$ cat src/rtl/vga_timing_core.sv
// VGA timing generator with pixel-rate divider, lead-time pixel prefetch and registered outputs.
// Optional VGA_TEST_PATTERN_EN adds i_self_test, which replaces frame-buffer pixels with 8 colour bars.
module vga_timing_core #(
    parameter int H_ACTIVE  = 640,
    parameter int H_FP      = 16,
    parameter int H_SYNC    = 96,
    parameter int H_BP      = 48,
    parameter int V_ACTIVE  = 480,
    parameter int V_FP      = 10,
    parameter int V_SYNC    = 2,
    parameter int V_BP      = 33,
    parameter int H_POL     = 0,
    parameter int V_POL     = 0,
    parameter int CW        = 1,
    parameter int CLK_DIV   = 2,
    parameter int FETCH_LAT = 1
) (
    input  logic          clk,
    input  logic          reset_,
    input  logic          i_enable,
`ifdef VGA_TEST_PATTERN_EN
    input  logic          i_self_test,
`endif
    input  logic [3*CW-1:0] i_pixel_rgb,
    input  logic          i_pixel_valid,
    output logic          o_h_sync,
    output logic          o_v_sync,
    output logic          o_de,
    output logic [CW-1:0] o_r,
    output logic [CW-1:0] o_g,
    output logic [CW-1:0] o_b,
    output logic          o_fetch_next_pixel,
    output logic          o_frame_start,
    output logic          o_underflow
);
    // state  | meaning
    // S_IDLE | disabled or in reset; counters parked at (0,0), outputs at reset levels
    // S_RUN  | raster running; every pixel tick enters the next position

    localparam int H_TOTAL = H_ACTIVE + H_FP + H_SYNC + H_BP;
    localparam int V_TOTAL = V_ACTIVE + V_FP + V_SYNC + V_BP;
    localparam int HW      = $clog2(H_TOTAL);
    localparam int VW      = $clog2(V_TOTAL);
    localparam int DW      = (CLK_DIV > 1) ? $clog2(CLK_DIV) : 1;

    localparam logic [HW-1:0] H_ACT    = HW'(H_ACTIVE);
    localparam logic [HW-1:0] H_SB     = HW'(H_ACTIVE + H_FP);
    localparam logic [HW-1:0] H_SE     = HW'(H_ACTIVE + H_FP + H_SYNC);
    localparam logic [HW-1:0] H_LAST   = HW'(H_TOTAL - 1);
    localparam logic [VW-1:0] V_ACT    = VW'(V_ACTIVE);
    localparam logic [VW-1:0] V_SB     = VW'(V_ACTIVE + V_FP);
    localparam logic [VW-1:0] V_SE     = VW'(V_ACTIVE + V_FP + V_SYNC);
    localparam logic [VW-1:0] V_LAST   = VW'(V_TOTAL - 1);
    localparam logic [DW-1:0] DIV_LAST = DW'(CLK_DIV - 1);
    localparam logic [HW:0]   H_TOT_X  = (HW+1)'(H_TOTAL);
    localparam logic [HW:0]   FLAT_X   = (HW+1)'(FETCH_LAT);
    localparam logic          H_ON     = 1'(H_POL);
    localparam logic          V_ON     = 1'(V_POL);

    typedef enum logic {S_IDLE, S_RUN} state_t;

    state_t          state, state_nxt;
    logic [DW-1:0]   div;
    logic [HW-1:0]   h, h_nxt, ha;
    logic [VW-1:0]   v, v_nxt, va;
    logic [HW:0]     h_sum;
    logic            pix_tick, enter, act_nxt, ahead_act, origin_nxt, self_test, uf_set;
    logic [3*CW-1:0] rgb_nxt;

`ifdef VGA_TEST_PATTERN_EN
    logic [2:0] bar;
    assign self_test = i_self_test;
    assign bar = 3'(({3'b000, h_nxt} << 3) / (HW+3)'(H_ACTIVE));
`else
    assign self_test = 1'b0;
`endif

    always_comb begin
        state_nxt = state;
        pix_tick  = 1'b0;
        enter     = 1'b0;
        h_nxt     = h;
        v_nxt     = v;
        case (state)
            S_IDLE: begin
                if (i_enable) begin
                    state_nxt = S_RUN;
                    enter     = 1'b1;
                    h_nxt     = '0;
                    v_nxt     = '0;
                end
            end
            S_RUN: begin
                pix_tick = (div == DIV_LAST);
                if (!i_enable) begin
                    state_nxt = S_IDLE;
                end else if (pix_tick) begin
                    enter = 1'b1;
                    if (h == H_LAST) begin
                        h_nxt = '0;
                        v_nxt = (v == V_LAST) ? '0 : v + 1'b1;
                    end else begin
                        h_nxt = h + 1'b1;
                    end
                end
            end
            default: state_nxt = S_IDLE;
        endcase
    end

    // Look-ahead position; FETCH_LAT never exceeds H_BP, so one wrap is enough.
    always_comb begin
        h_sum = {1'b0, h_nxt} + FLAT_X;
        va    = v_nxt;
        if (h_sum >= H_TOT_X) begin
            ha = HW'(h_sum - H_TOT_X);
            va = (v_nxt == V_LAST) ? '0 : v_nxt + 1'b1;
        end else begin
            ha = h_sum[HW-1:0];
        end
        act_nxt    = (h_nxt < H_ACT) && (v_nxt < V_ACT);
        ahead_act  = (ha < H_ACT) && (va < V_ACT);
        origin_nxt = (h_nxt == '0) && (v_nxt == '0);
        rgb_nxt    = '0;
        uf_set     = 1'b0;
        if (act_nxt) begin
`ifdef VGA_TEST_PATTERN_EN
            if (self_test)
                rgb_nxt = {{CW{bar[2]}}, {CW{bar[1]}}, {CW{bar[0]}}};
            else
`endif
            if (i_pixel_valid)
                rgb_nxt = i_pixel_rgb;
            else
                uf_set = 1'b1;
        end
    end

    always_ff @(posedge clk or negedge reset_) begin
        if (!reset_) state <= S_IDLE;
        else         state <= state_nxt;
    end

    always_ff @(posedge clk or negedge reset_) begin
        if (!reset_) begin
            div <= '0; h <= '0; v <= '0;
            o_h_sync <= ~H_ON; o_v_sync <= ~V_ON; o_de <= 1'b0;
            o_r <= '0; o_g <= '0; o_b <= '0;
            o_fetch_next_pixel <= 1'b0; o_frame_start <= 1'b0; o_underflow <= 1'b0;
        end else if (!i_enable) begin
            div <= '0; h <= '0; v <= '0;
            o_h_sync <= ~H_ON; o_v_sync <= ~V_ON; o_de <= 1'b0;
            o_r <= '0; o_g <= '0; o_b <= '0;
            o_fetch_next_pixel <= 1'b0; o_frame_start <= 1'b0; o_underflow <= 1'b0;
        end else begin
            div <= (state == S_RUN && !pix_tick) ? div + 1'b1 : '0;
            h   <= h_nxt;
            v   <= v_nxt;
            o_fetch_next_pixel <= enter && ahead_act && !self_test;
            o_frame_start      <= enter && origin_nxt;
            if (enter) begin
                o_h_sync <= (h_nxt >= H_SB && h_nxt < H_SE) ? H_ON : ~H_ON;
                o_v_sync <= (v_nxt >= V_SB && v_nxt < V_SE) ? V_ON : ~V_ON;
                o_de     <= act_nxt;
                {o_r, o_g, o_b} <= rgb_nxt;
                // A miss on the origin pixel itself must survive the per-frame clear.
                if (!self_test)
                    o_underflow <= (origin_nxt ? 1'b0 : o_underflow) | uf_set;
            end
        end
    end
endmodule

$ cat config.mk
export PLATFORM = ihp-sg13g2
export DESIGN_NAME = vga_timing_core
export DESIGN_NICKNAME = d
export VERILOG_FILES = /design/src/rtl/vga_timing_core.sv
export SDC_FILE = /design/constraint.sdc
export NUM_CORES = 1
export LEC_CHECK = 0
export BUFFER_PORTS_ARGS = -buffer_cell sg13g2_buf_4
export CORE_MARGIN = 25
export CORE_UTILIZATION = 38
export DETAILED_ROUTE_END_ITERATION = 10
export GPL_TIMING_DRIVEN = 0
export MAX_ROUTING_LAYER = Metal4
export PLACE_DENSITY = 0.61
export SLEW_MARGIN = 10
export SYNTH_ARGS = -nofsm -noshare
export SYNTH_HDL_FRONTEND = slang
export SYNTH_SLANG_ARGS = --single-unit
$ cat constraint.sdc
create_clock -name clk -period 2.7 [get_ports clk]
set_clock_uncertainty 0.1 [all_clocks]
set_input_delay 0.27 -clock clk [delete_from_list [all_inputs] [get_ports clk]]
set_output_delay 0.27 -clock clk [all_outputs]
set_load 0.02 [all_outputs]
Word-level counts from Yosys, hierarchy flattened

Cells that the tools add are included.
Widths: inputs -> output; s select.

Add/sub/neg operators: 6
$lt $le $gt $ge: 9
Muxes and demuxes: 46
Reductions and logical operators: 11
Eq/ne operators: 4
Bitwise operators: 2

Operators with widths:

| cell                   | count |
|---|---|
| $mux 10                | 14 |
| $pmux 10 s2            | 2 |
| $add 10x1->10 const B  | 3 |
| $eq 10x10->1 const B   | 3 |
| $lt 10x10->1 const B   | 3 |
| $lt 10x9->1 const B    | 3 |
| $mux 1                 | 27 |
| $logic_not 10->1       | 2 |
| $add 10x1->11 const B  | 1 |
| $ge 11x10->1 const B   | 1 |
| $ge 10x10->1 const B   | 1 |
| $ge 10x9->1 const B    | 1 |
| $sub 10x10->10 const B | 1 |
| $logic_and 1x1->1      | 8 |
| $mux 3                 | 2 |
| $ne 2x1->1 const B     | 1 |
| $pmux 1 s2             | 1 |
| $add 1x1->1 const B    | 1 |
| $logic_not 1->1        | 1 |
| $not 1->1              | 1 |
| $or 1x1->1             | 1 |

Output and inout bits: 9
Register bits: 31

Logic depth before layout (Yosys ltp)

Gate-level depths: netlist of run 1.

Depth after elaboration: 13
Depth in mapped cells: 10
Mapped depth without buffers: 8

Least setup slack after synthesis of run 1

Ideal clock, no wire load.

Path kind: register to register
Start: register h[2]
End: register o_fetch_next_pixel
Cell stages (with the launch flop): 11
Arrival time: 1453 ps
Data required time: 2462 ps
Library setup time: 138 ps
Path buffers: 2
Slack: 1009 ps
Clock period less this slack: 1691 ps
Path through: dfrbpq_1 buf_16 and3_2 and4_1 buf_8 nand4_1 xnor2_1 nand4_1 nor2_1 o21ai_1 a221oi_1

Word-level cells in the longest chain between the ends: 12
Elaborated cells on any way between the ends: 24
Those cells by class: 4 x add/sub; 3 x order compare; 2 x eq/ne; 13 x mux; 2 x reduce/logical

Ends and longest elaborated chain:

| item                                                 | RTL line | source |
|---|---|---|
| start, declared                                      | 64       | `logic [HW-1:0] h, h_nxt, ha;` |
| start signal, assigned                               | 157      | `h <= h_nxt;` |
| $add 10x1->10 / $eq 10x10->1 (equally long branches) | 103, 99  |  |
| $mux 10                                              | 99       | `if (h == H_LAST) begin` |
| $mux 10                                              | 97       | `end else if (pix_tick) begin` |
| $mux 10                                              | 95       | `if (!i_enable) begin` |
| $pmux 10 s2                                          | 84       | `case (state)` |
| $add 10x1->11, or another cell as far along          | 113      | `h_sum = {1'b0, h_nxt} + FLAT_X;` |
| $sub 10x10->10, or another cell as far along         | 116      | `ha = HW'(h_sum - H_TOT_X);` |
| $mux 10                                              | 115      | `if (h_sum >= H_TOT_X) begin` |
| $lt 10x10->1 / $lt 10x9->1 (equally long branches)   | 122      | `ahead_act = (ha < H_ACT) && (va < V_ACT);` |
| $logic_and 1x1->1 (*)                                | 122      |  |
| $logic_and 1x1->1 (*)                                | 159      | `o_fetch_next_pixel <= enter && ahead_act && !self_test;` |
| $mux 1 (*)                                           | 150      | `end else if (!i_enable) begin` |
| end signal, assigned                                 | 159      |  |
| end, declared                                        | 32       | `output logic o_fetch_next_pixel,` |

Every way passes the cells marked *; elsewhere a longest branch is shown, timed or not.
A chain may end at the register's enable or synchronous reset.

Worst setup path after layout of run 1

Start: register div
End: register o_g

Word-level cells in the longest chain between the ends: 8
Elaborated cells on any way between the ends: 16
Those cells by class: 2 x order compare; 1 x eq/ne; 12 x mux; 1 x reduce/logical

Ends and longest elaborated chain:

| item                                               | RTL line | source |
|---|---|---|
| start, declared                                    | 63       | `logic [DW-1:0] div;` |
| start signal, assigned                             | 156      | `div <= (state == S_RUN && !pix_tick) ? div + 1'b1 : '0;` |
| $mux 10                                            | 97       |  |
| $mux 10                                            | 95       |  |
| $pmux 10 s2                                        | 84       |  |
| $lt 10x10->1 / $lt 10x9->1 (equally long branches) | 121      | `act_nxt = (h_nxt < H_ACT) && (v_nxt < V_ACT);` |
| $logic_and 1x1->1                                  | 121      |  |
| $mux 3                                             | 126      | `if (act_nxt) begin` |
| $mux 1                                             | 161      | `if (enter) begin` |
| $mux 1                                             | 150      |  |
| end signal, assigned                               | 165      | `{o_r, o_g, o_b} <= rgb_nxt;` |
| end, declared                                      | 30       | `output logic [CW-1:0] o_g,` |

Parallel ways exist; a longest one is shown, timed or not. The select of a mux whose other input is x is not followed.

==> summary.md, run 1 <==
| Metric | Value |
|---|---|
| Outcome | `completed` |
| Critical path arrival | `2.24 ns` |
| Synth top area cells | `dfrbpq_1 (39%), nand2_1 (6.6%), nor2_1 (4.6%)` |
| Num CTS Buffers | `9` |
| Clk Latency, worst-skew pair | `between 0.2 and 0.25 ns` |
| Overflow after GRT | `0` |
| Most frequent cells in the layout | `nand2_1 (36), dfrbpq_1 (31), buf_4 (28)` |
| Most frequent CP cell | `nand4_1` |
| Critical path required time | `2.69 ns` |
| CTS tree | `built` |
| Worst rel slew slack | `87.5%` |
| Unrepaired setup endpoints after global routing | `false` |
| Hold slack | `0.0399 ns` |
| VDD IR max | `about 1.9 mV` |
| Share of layout cells above drive strength 1 | `roughly an eighth` |
| Setup bufs post-CTS | `0` |
| Avg WL per Cell | `25.9 um` |
| Final hold vios | `0` |
| H-tree levels | `3` |
| Leakage | `0.361 uW` |
| Antenna diodes | `0` |
| Mapped Cells | `about 270` |
| Initial Util | `39.6%` |
| Final min period | `2.26 ns` |
| Syn Nets | `276` |
| Worst stage delay on the critical path | `0.32 ns` |
| Dpl hpwl | `6230 um` |
| Crit-path slowest cell | `nand4_1` |
| CTS max path bufs | `2` |
| Top Family by Delay on Critical Path | `simple AND/OR/NAND/NOR gates` |
| ANT nets after route | `0` |
| Die Width | `152 um` |
| Clock sink count | `31` |
| Post-synthesis sequential area ratio | `38.5%` |
| Setup crit end kind | `flop` |
| Crit Path Max Fanout | `8` |
| Max cap viols | `0` |
| Row Count | `26` |
| Core area | `9950 um^2` |
| DRT iter0 DRCs | `~150` |
| Vias after detailed routing | `approximately 2,100` |
| Final Setup Violations | `0` |
| Library cells used by synthesis | `35` |
| Die area | `23,100 um^2` |
| Initial antenna violation count | `0` |
| Critical path startpoint category | `flop` |
| Hold buffer count at CTS | `0` |
| Chip height | `152 um` |
| GPL Wtd Cong | `0.606` |
| DP Worst Slack | `0.412 ns` |
| Setup TNS | `0 ns` |
| Worst min path class | `input port to flop` |
| Number of max-fanout violations in the final report | `0` |
| Top cell type's share of synthesized area | `38.5%` |
| Final wirelength | `8070 um` |
| Slew @ Worst Pin | `0.313 ns` |
| Commonest non-fill, non-tap cell in the layout | `nand2_1` |
| Post-CTS resize count | `0` |
| Worst-path clk slew | `0.04 ns` |
| Pwr Density | `210 nW/um^2` |
| Tapcell count | `0` |
| DRC | `0` |
| Vias in the first global route | `2,120` |
| Final WS setup | `roughly 0.44 ns` |
| Syn Area/Cell | `14.7 um^2` |
| Area grow syn2layout | `12.1%` |
| Largest net degree at the start of global routing | `9` |
| Global-route wire length before repair | `13,300 um` |
| Fmax | `about 440 MHz` |
| Primary FF master, synth | `dfrbpq_1` |
| # nets final | `319` |
| Post-synth top area cell | `dfrbpq_1` |
| GRT Util Overall | `6.96%` |
| IO Pins | `16` |
| Clk root buf | `buf_4` |
| CP Buf/Inv Count | `4` |
| Mapped Area | `between 3000 and 4000 um^2` |
| Drt first pass iters | `4` |
| Input/output buffers | `15` |
| Final slew viol count | `0` |
| Fin crit share | `around 84%` |
| WS Path Type | `flop to flop` |
| Yosys warning count | `1` |
| Crit path cell chain | `buf_4 > buf_1 > nand3_1 > buf_4 > buf_1 > nor3_2 > nand4_1 > xnor2_1 > nand4_1 > nand4_1 > o21ai_1` |
| Post-synthesis sequential element count | `31` |
| Vias per inst | `6.66` |
-- sequential cells by signal (all words and copies together), names as in the netlist --
register            cells
h                      10
o_v_sync                1
o_r                     1
o_frame_start           1
o_underflow             1
v                      10
o_h_sync                1
state                   1
o_fetch_next_pixel      1
o_g                     1
o_b                     1
o_de                    1
div                     1
-- final timing paths --
kind / slack, ns / depth (start not counted) / endpoint / start
max: 0.44 / 11 / o_g$_DFFE_PN0P_ / div$_DFF_PN0_
max in group asynchronous: 1.63 / 4 / o_b$_DFFE_PN0P_ / reset_
min reg2reg: 0.19 / 2 / o_r$_DFFE_PN0P_ / o_r$_DFFE_PN0P_
min: 0.04 / 1 / state$_DFF_PN0_ / i_enable
min in group asynchronous: 0.28 / 2 / o_v_sync$_DFFE_PN1P_ / reset_
max reg2reg: 0.44 / 11 / o_g$_DFFE_PN0P_ / div$_DFF_PN0_
-- cell usage after synthesis (7+ instances only) --
cell	n
nor2_1	25
nand4_1	11
nand2b_1	10
nor3_1	11
nand3_1	13
inv_1	10
mux2_1	7
xnor2_1	7
and2_1	13
nand2_1	36
a21oi_1	8
o21ai_1	19
dfrbpq_1	31
buf_1	7
-- power breakdown --
part	total, uW	internal (uW)	switching (uW)
Sequential	631	629	2.16
Combinational	62.0	24.0	37.9
Clock	234	123	111
Total	927	775	151
-- cell type report --
| class | count | area [um^2] |
|---|---|---|
| plain buffers | 15 | 225 |
| clock buffers | 9 | 131 |
| clock inverters | 1 | 5.44 |
| fillers | 631 | 5530 |
| inverters | 10 | 54.4 |
| multi-input cells | 213 | 2140 |
| flip-flops and latches | 31 | 1520 |
| repair buffers | 32 | 341 |
-- cell families (layout without fill, tap and decap cells) --
| kind of cell | Yosys count | in the layout | share of synthesized area, % |
|---|---|---|---|
| DFF | 31 | 31 | 38.5 |
| buffers and inverters | 25 | 67 | 7.09 |
| AOI/OAI and AO/OA | 42 | 42 | 10.9 |
| and+or+nand+nor | 153 | 153 | 36.2 |
| xor gates and xnor gates | 11 | 11 | 4.05 |
| muxes | 7 | 7 | 3.22 |
-- per-layer routing --
metal   wire (um)  GRT usage, %  vias up
Metal5          0             -        -
Metal4        230        0.0579        0
Metal3       3900          8.19       41
Metal2       3930          12.3      969
Metal1          -             -     1061
-- metrics by stage --
stage	utilization [%]	cells	total power (uW)	area, um^2
floorplan	-	269	666	3940
global placement	41.8	284	695	4160
detailed placement	43.0	301	700	4280
CTS	44.4	311	935	4420
global route	44.4	311	960	4420
finish	44.4	311	927	4420
(Power assumes the default switching activity.)
==> inputs of run 2 (changes only) <==
- ABC_AREA: not set -> 1
- clock period: 2.7 -> 2.17 ns (I/O delays scaled with it)
==> run 2 against run 1 <==
  * Global-route usage grew 0.19 points
  * Largest cell class unchanged
  * Highest routed layer unchanged
  * Flip-flop and latch count is the same
  * Die area shrank 1.9%
  * Sequential power grew 25%
  * Clock power grew 24%
  * Critical endpoint is now o_fetch_next_pixel$_DFF_PN0_
==> summary.md, run 2 <==
| Metric | Value |
|---|---|
| Metal4 WL post-DR | `154 um (-33%)` |
| IO Pins | `16 (unchanged)` |
| XOR/XNOR Fraction of Synth Area | `1.14% (-2.9 points)` |
| Final WS setup | `0.172 ns (-0.271 ns)` |
| Avg WL per Cell | `21.7 um (-16%)` |
| Clk root buf | `buf_4` |
| Final Non-Filler Cells | `354 (+14%)` |
| Fin crit share | `approximately 92%` |
| Main combinational cell family by area after synthesis | `simple AND/OR/NAND/NOR gates` |
| Vias after detailed routing | `2,040 (-1.5%)` |
| CTS max path bufs | `2 (unchanged)` |
| Final hold vios | `0 (unchanged)` |
| Worst stage delay on the critical path | `0.35 ns (+0.03 ns)` |
| Share of layout cells above drive strength 1 | `13.0% (+0.13 points)` |
| Setup TNS | `0 ns (unchanged)` |
| Metal3 Routed Length | `3690 um (-5.4%)` |
| Pwr Density | `267 nW/um^2 (+27%)` |
| Chip height | `150 um (-0.95%)` |
| Leakage | `0.354 uW (-2.0%)` |
| CP Buf/Inv Count | `3 (-1)` |
| Die area | `22,600 um^2 (-1.9%)` |
| FILL cells | `656 (+4.0%)` |
| Crit Path Max Fanout | `8 (unchanged)` |
| Post-synthesis sequential element count | `31 (unchanged)` |
| Die Width | `150 um (-0.95%)` |
| Crit path cell chain | `dlygate4sd3_1 > buf_4 > nand2_2 > nor2_2 > nand2_2 > nor2b_2 > o21ai_1 > nor2_1 > inv_1 > a21oi_1 > nand3_1 > nand3_1 > nor2b_1` |
| WS Path Type | `input port to flop` |
| Commonest non-fill, non-tap cell in the layout | `nand2_1` |
| Drt first pass iters | `4 (unchanged)` |
| Final Setup Violations | `0 (unchanged)` |
| Commonest cells in the netlist | `nand2_1 (91), nor2_1 (55), inv_1 (36)` |
| Top cell type's share of synthesized area | `39.6% (+1.1 points)` |
| Antenna diodes | `0 (unchanged)` |
| Largest regs | `h: 10 flops, v: 10 flops` |
| Final min period | `2.00 ns` |
| Dpl cells | `343 (+14%)` |
| GRT Util Overall | `7.15% (+0.19 points)` |
| CTS tree | `built` |
| Worst reg2reg path depth | `11 (unchanged)` |
| Mapped Area | `3830 um^2 (-2.8%)` |
| Primary FF master, synth | `dfrbpq_1` |
| Compound-Gate Fraction of Synth Area | `3.88% (-7.1 points)` |
| Simple-gate share of the synthesized area | `49.7% (+13 points)` |
| DP Worst Slack | `0.317 ns (-0.0955 ns)` |
| Final core utilization | `43.6% (-0.84 points)` |
| Core area | `9810 um^2 (-1.4%)` |
| Post-synthesis sequential area ratio | `39.6% (+1.1 points)` |
| Top Family by Delay on Critical Path | `simple AND/OR/NAND/NOR gates` |
| Setup crit end kind | `flop` |
| Synth top area cells | `dfrbpq_1 (40%), nand2_1 (17%), nor2_1 (10%)` |
| Mapped Cells | `319 (+19%)` |
| ANT nets after route | `0 (unchanged)` |
| Vias per inst | `5.76 (-13%)` |
| Critical path arrival | `2.00 ns (-0.24 ns)` |
| Row Count | `26 (unchanged)` |
| Library cells used by synthesis | `24 (-31%)` |
| Largest net degree at the start of global routing | `9 (unchanged)` |
| Final wirelength | `7680 um (-4.8%)` |
| Most frequent cell after synthesis | `nand2_1` |
| # nets final | `362 (+13%)` |
| Highest metal used | `Metal4` |
| Global-route wire length before repair | `12,800 um (-3.2%)` |
| Vias in the first global route | `2,143 (+1.1%)` |
| Hold Path Depth | `3 (+2)` |
| Overflow after GRT | `0 (unchanged)` |
| Overall Power | `1140 uW (+23%)` |
| Clock sink count | `31 (unchanged)` |
| Critical path startpoint category | `input port` |
| Worst min path class | `input port to flop` |
| Mux share of post-synthesis cell area | `0% (-3.2 points)` |
| Tapcell count | `0 (unchanged)` |
| Final slew viol count | `0 (unchanged)` |
| Worst Hold End | `o_b$_DFFE_PN0P_` |
| Dpl hpwl | `6220 um (-0.16%)` |
| Unrepaired setup endpoints after global routing | `false` |
| VDD IR max | `5.68 mV (+200%)` |
| Area grow syn2layout | `11.6%` |
| Critical path required time | `2.17 ns (-0.52 ns)` |
| Initial Util | `39.1% (-0.56 points)` |
| Post-synth top area cell | `dfrbpq_1` |
| Num CTS Buffers | `9 (unchanged)` |
| GPL Wtd Cong | `0.582 (-4.1%)` |
| DRT iter0 DRCs | `127 (-15%)` |
| Fmax | `500 MHz` |
| Reg2Reg Launch Point | `div$_DFF_PN0_` |
| Metal2 wire length | `3830 um (-2.6%)` |
| Worst rel slew slack | `88.8% (+1.3 points)` |
| Outcome | `completed` |
| Worst R2R End | `o_fetch_next_pixel$_DFF_PN0_` |
| DRC | `0 (unchanged)` |
| Reg-to-reg slack, setup | `0.35 ns (-0.09 ns)` |
| Min-delay src | `i_pixel_rgb[0]` |
| Input/output buffers | `15 (unchanged)` |
| Worst-path clk slew | `0.04 ns (about the same)` |
| Most frequent cells in the layout | `nand2_1 (91), nor2_1 (55), inv_1 (37)` |
| H-tree levels | `3 (unchanged)` |
| Clk Latency, worst-skew pair | `0.22 ns (about the same)` |
| Syn Area/Cell | `12.0 um^2 (-18%)` |
| Number of max-fanout violations in the final report | `0 (unchanged)` |
| Slew @ Worst Pin | `0.280 ns (-0.0338 ns)` |
| Crit-path slowest cell | `dlygate4sd3_1` |
| Yosys warning count | `1 (unchanged)` |
| Max cap viols | `0 (unchanged)` |
| Syn Nets | `326 (+18%)` |
| Initial antenna violation count | `0 (unchanged)` |
run 2: cell count changes after synthesis, moves of 7 or more:
cell,change
nor2b_1,+8
o21ai_1,-15
nand2_1,+55
nand3_1,+15
nor2_1,+30
mux2_1,-7
nand2_2,+7
inv_1,+26
and2_1,-11
run 2: layout make-up:
type,count,area [um^2],share of cell area [%]
multi-input combinational,249,2100,49.2
sequential,31,1520,35.5
timing repair buffer,25,299,7.00
inverter,37,203,4.75
clock buffer,9,131,3.06
buffer,2,14.5,0.340
clock inverter,1,5.44,0.127
run 2: worst max path at each step:
| stage | start | end | cells after the start |
|---|---|---|---|
| CTS | i_enable | o_fetch_next_pixel$_DFF_PN0_ | 16 |
| floorplan | h[0]$_DFF_PN0_ | o_underflow$_DFFE_PN0P_ | 14 |
| global placement | i_enable | o_fetch_next_pixel$_DFF_PN0_ | 13 |
| finish | i_enable | o_fetch_next_pixel$_DFF_PN0_ | 13 |
| global route | i_enable | o_fetch_next_pixel$_DFF_PN0_ | 16 |
| detailed placement | i_enable | o_g$_DFFE_PN0P_ | 13 |
run 2: kinds of logic (layout without fill, tap and decap cells):
kind of cell    after synthesis  count (layout)
buf+inv                      39              74
flops                        31              31
simple gates                231             231
compound gates               15              15
xor+xnor                      3               3
run 2: per-stage QoR:
stage | hold WS (ns) | area, um^2
after floorplan | 0.149 | 3830
after CTS | 0.0431 | 4270
after detailed placement | 0.195 | 4120
final | 0.0593 | 4270
after global routing | 0.0341 | 4270
after global placement | 0.185 | 4050
run 2: worst min-delay path: stages:
cell     delay, ns
buf_4         0.06
nand3_1       0.04
nand2_1       0.04
run 2: metal layers:
metal | global-route usage (%) | vias up
Metal5 | - | -
Metal4 | 0 | 0
Metal3 | 8.97 | 33
Metal2 | 11.9 | 916
Metal1 | - | 1091
run 2: timing repair:
action / CTS / global route
hold endpoints to repair: 1 / 0
resized for setup: 0 / 1
setup endpoints to repair: 0 / 5
setup buffers: 0 / 0
hold buffers: 1 / 0
run 2: report_power, final:
group          internal, uW  switching (uW)
sequential              783            4.97
clock                   153             136
combinational          25.4            40.4
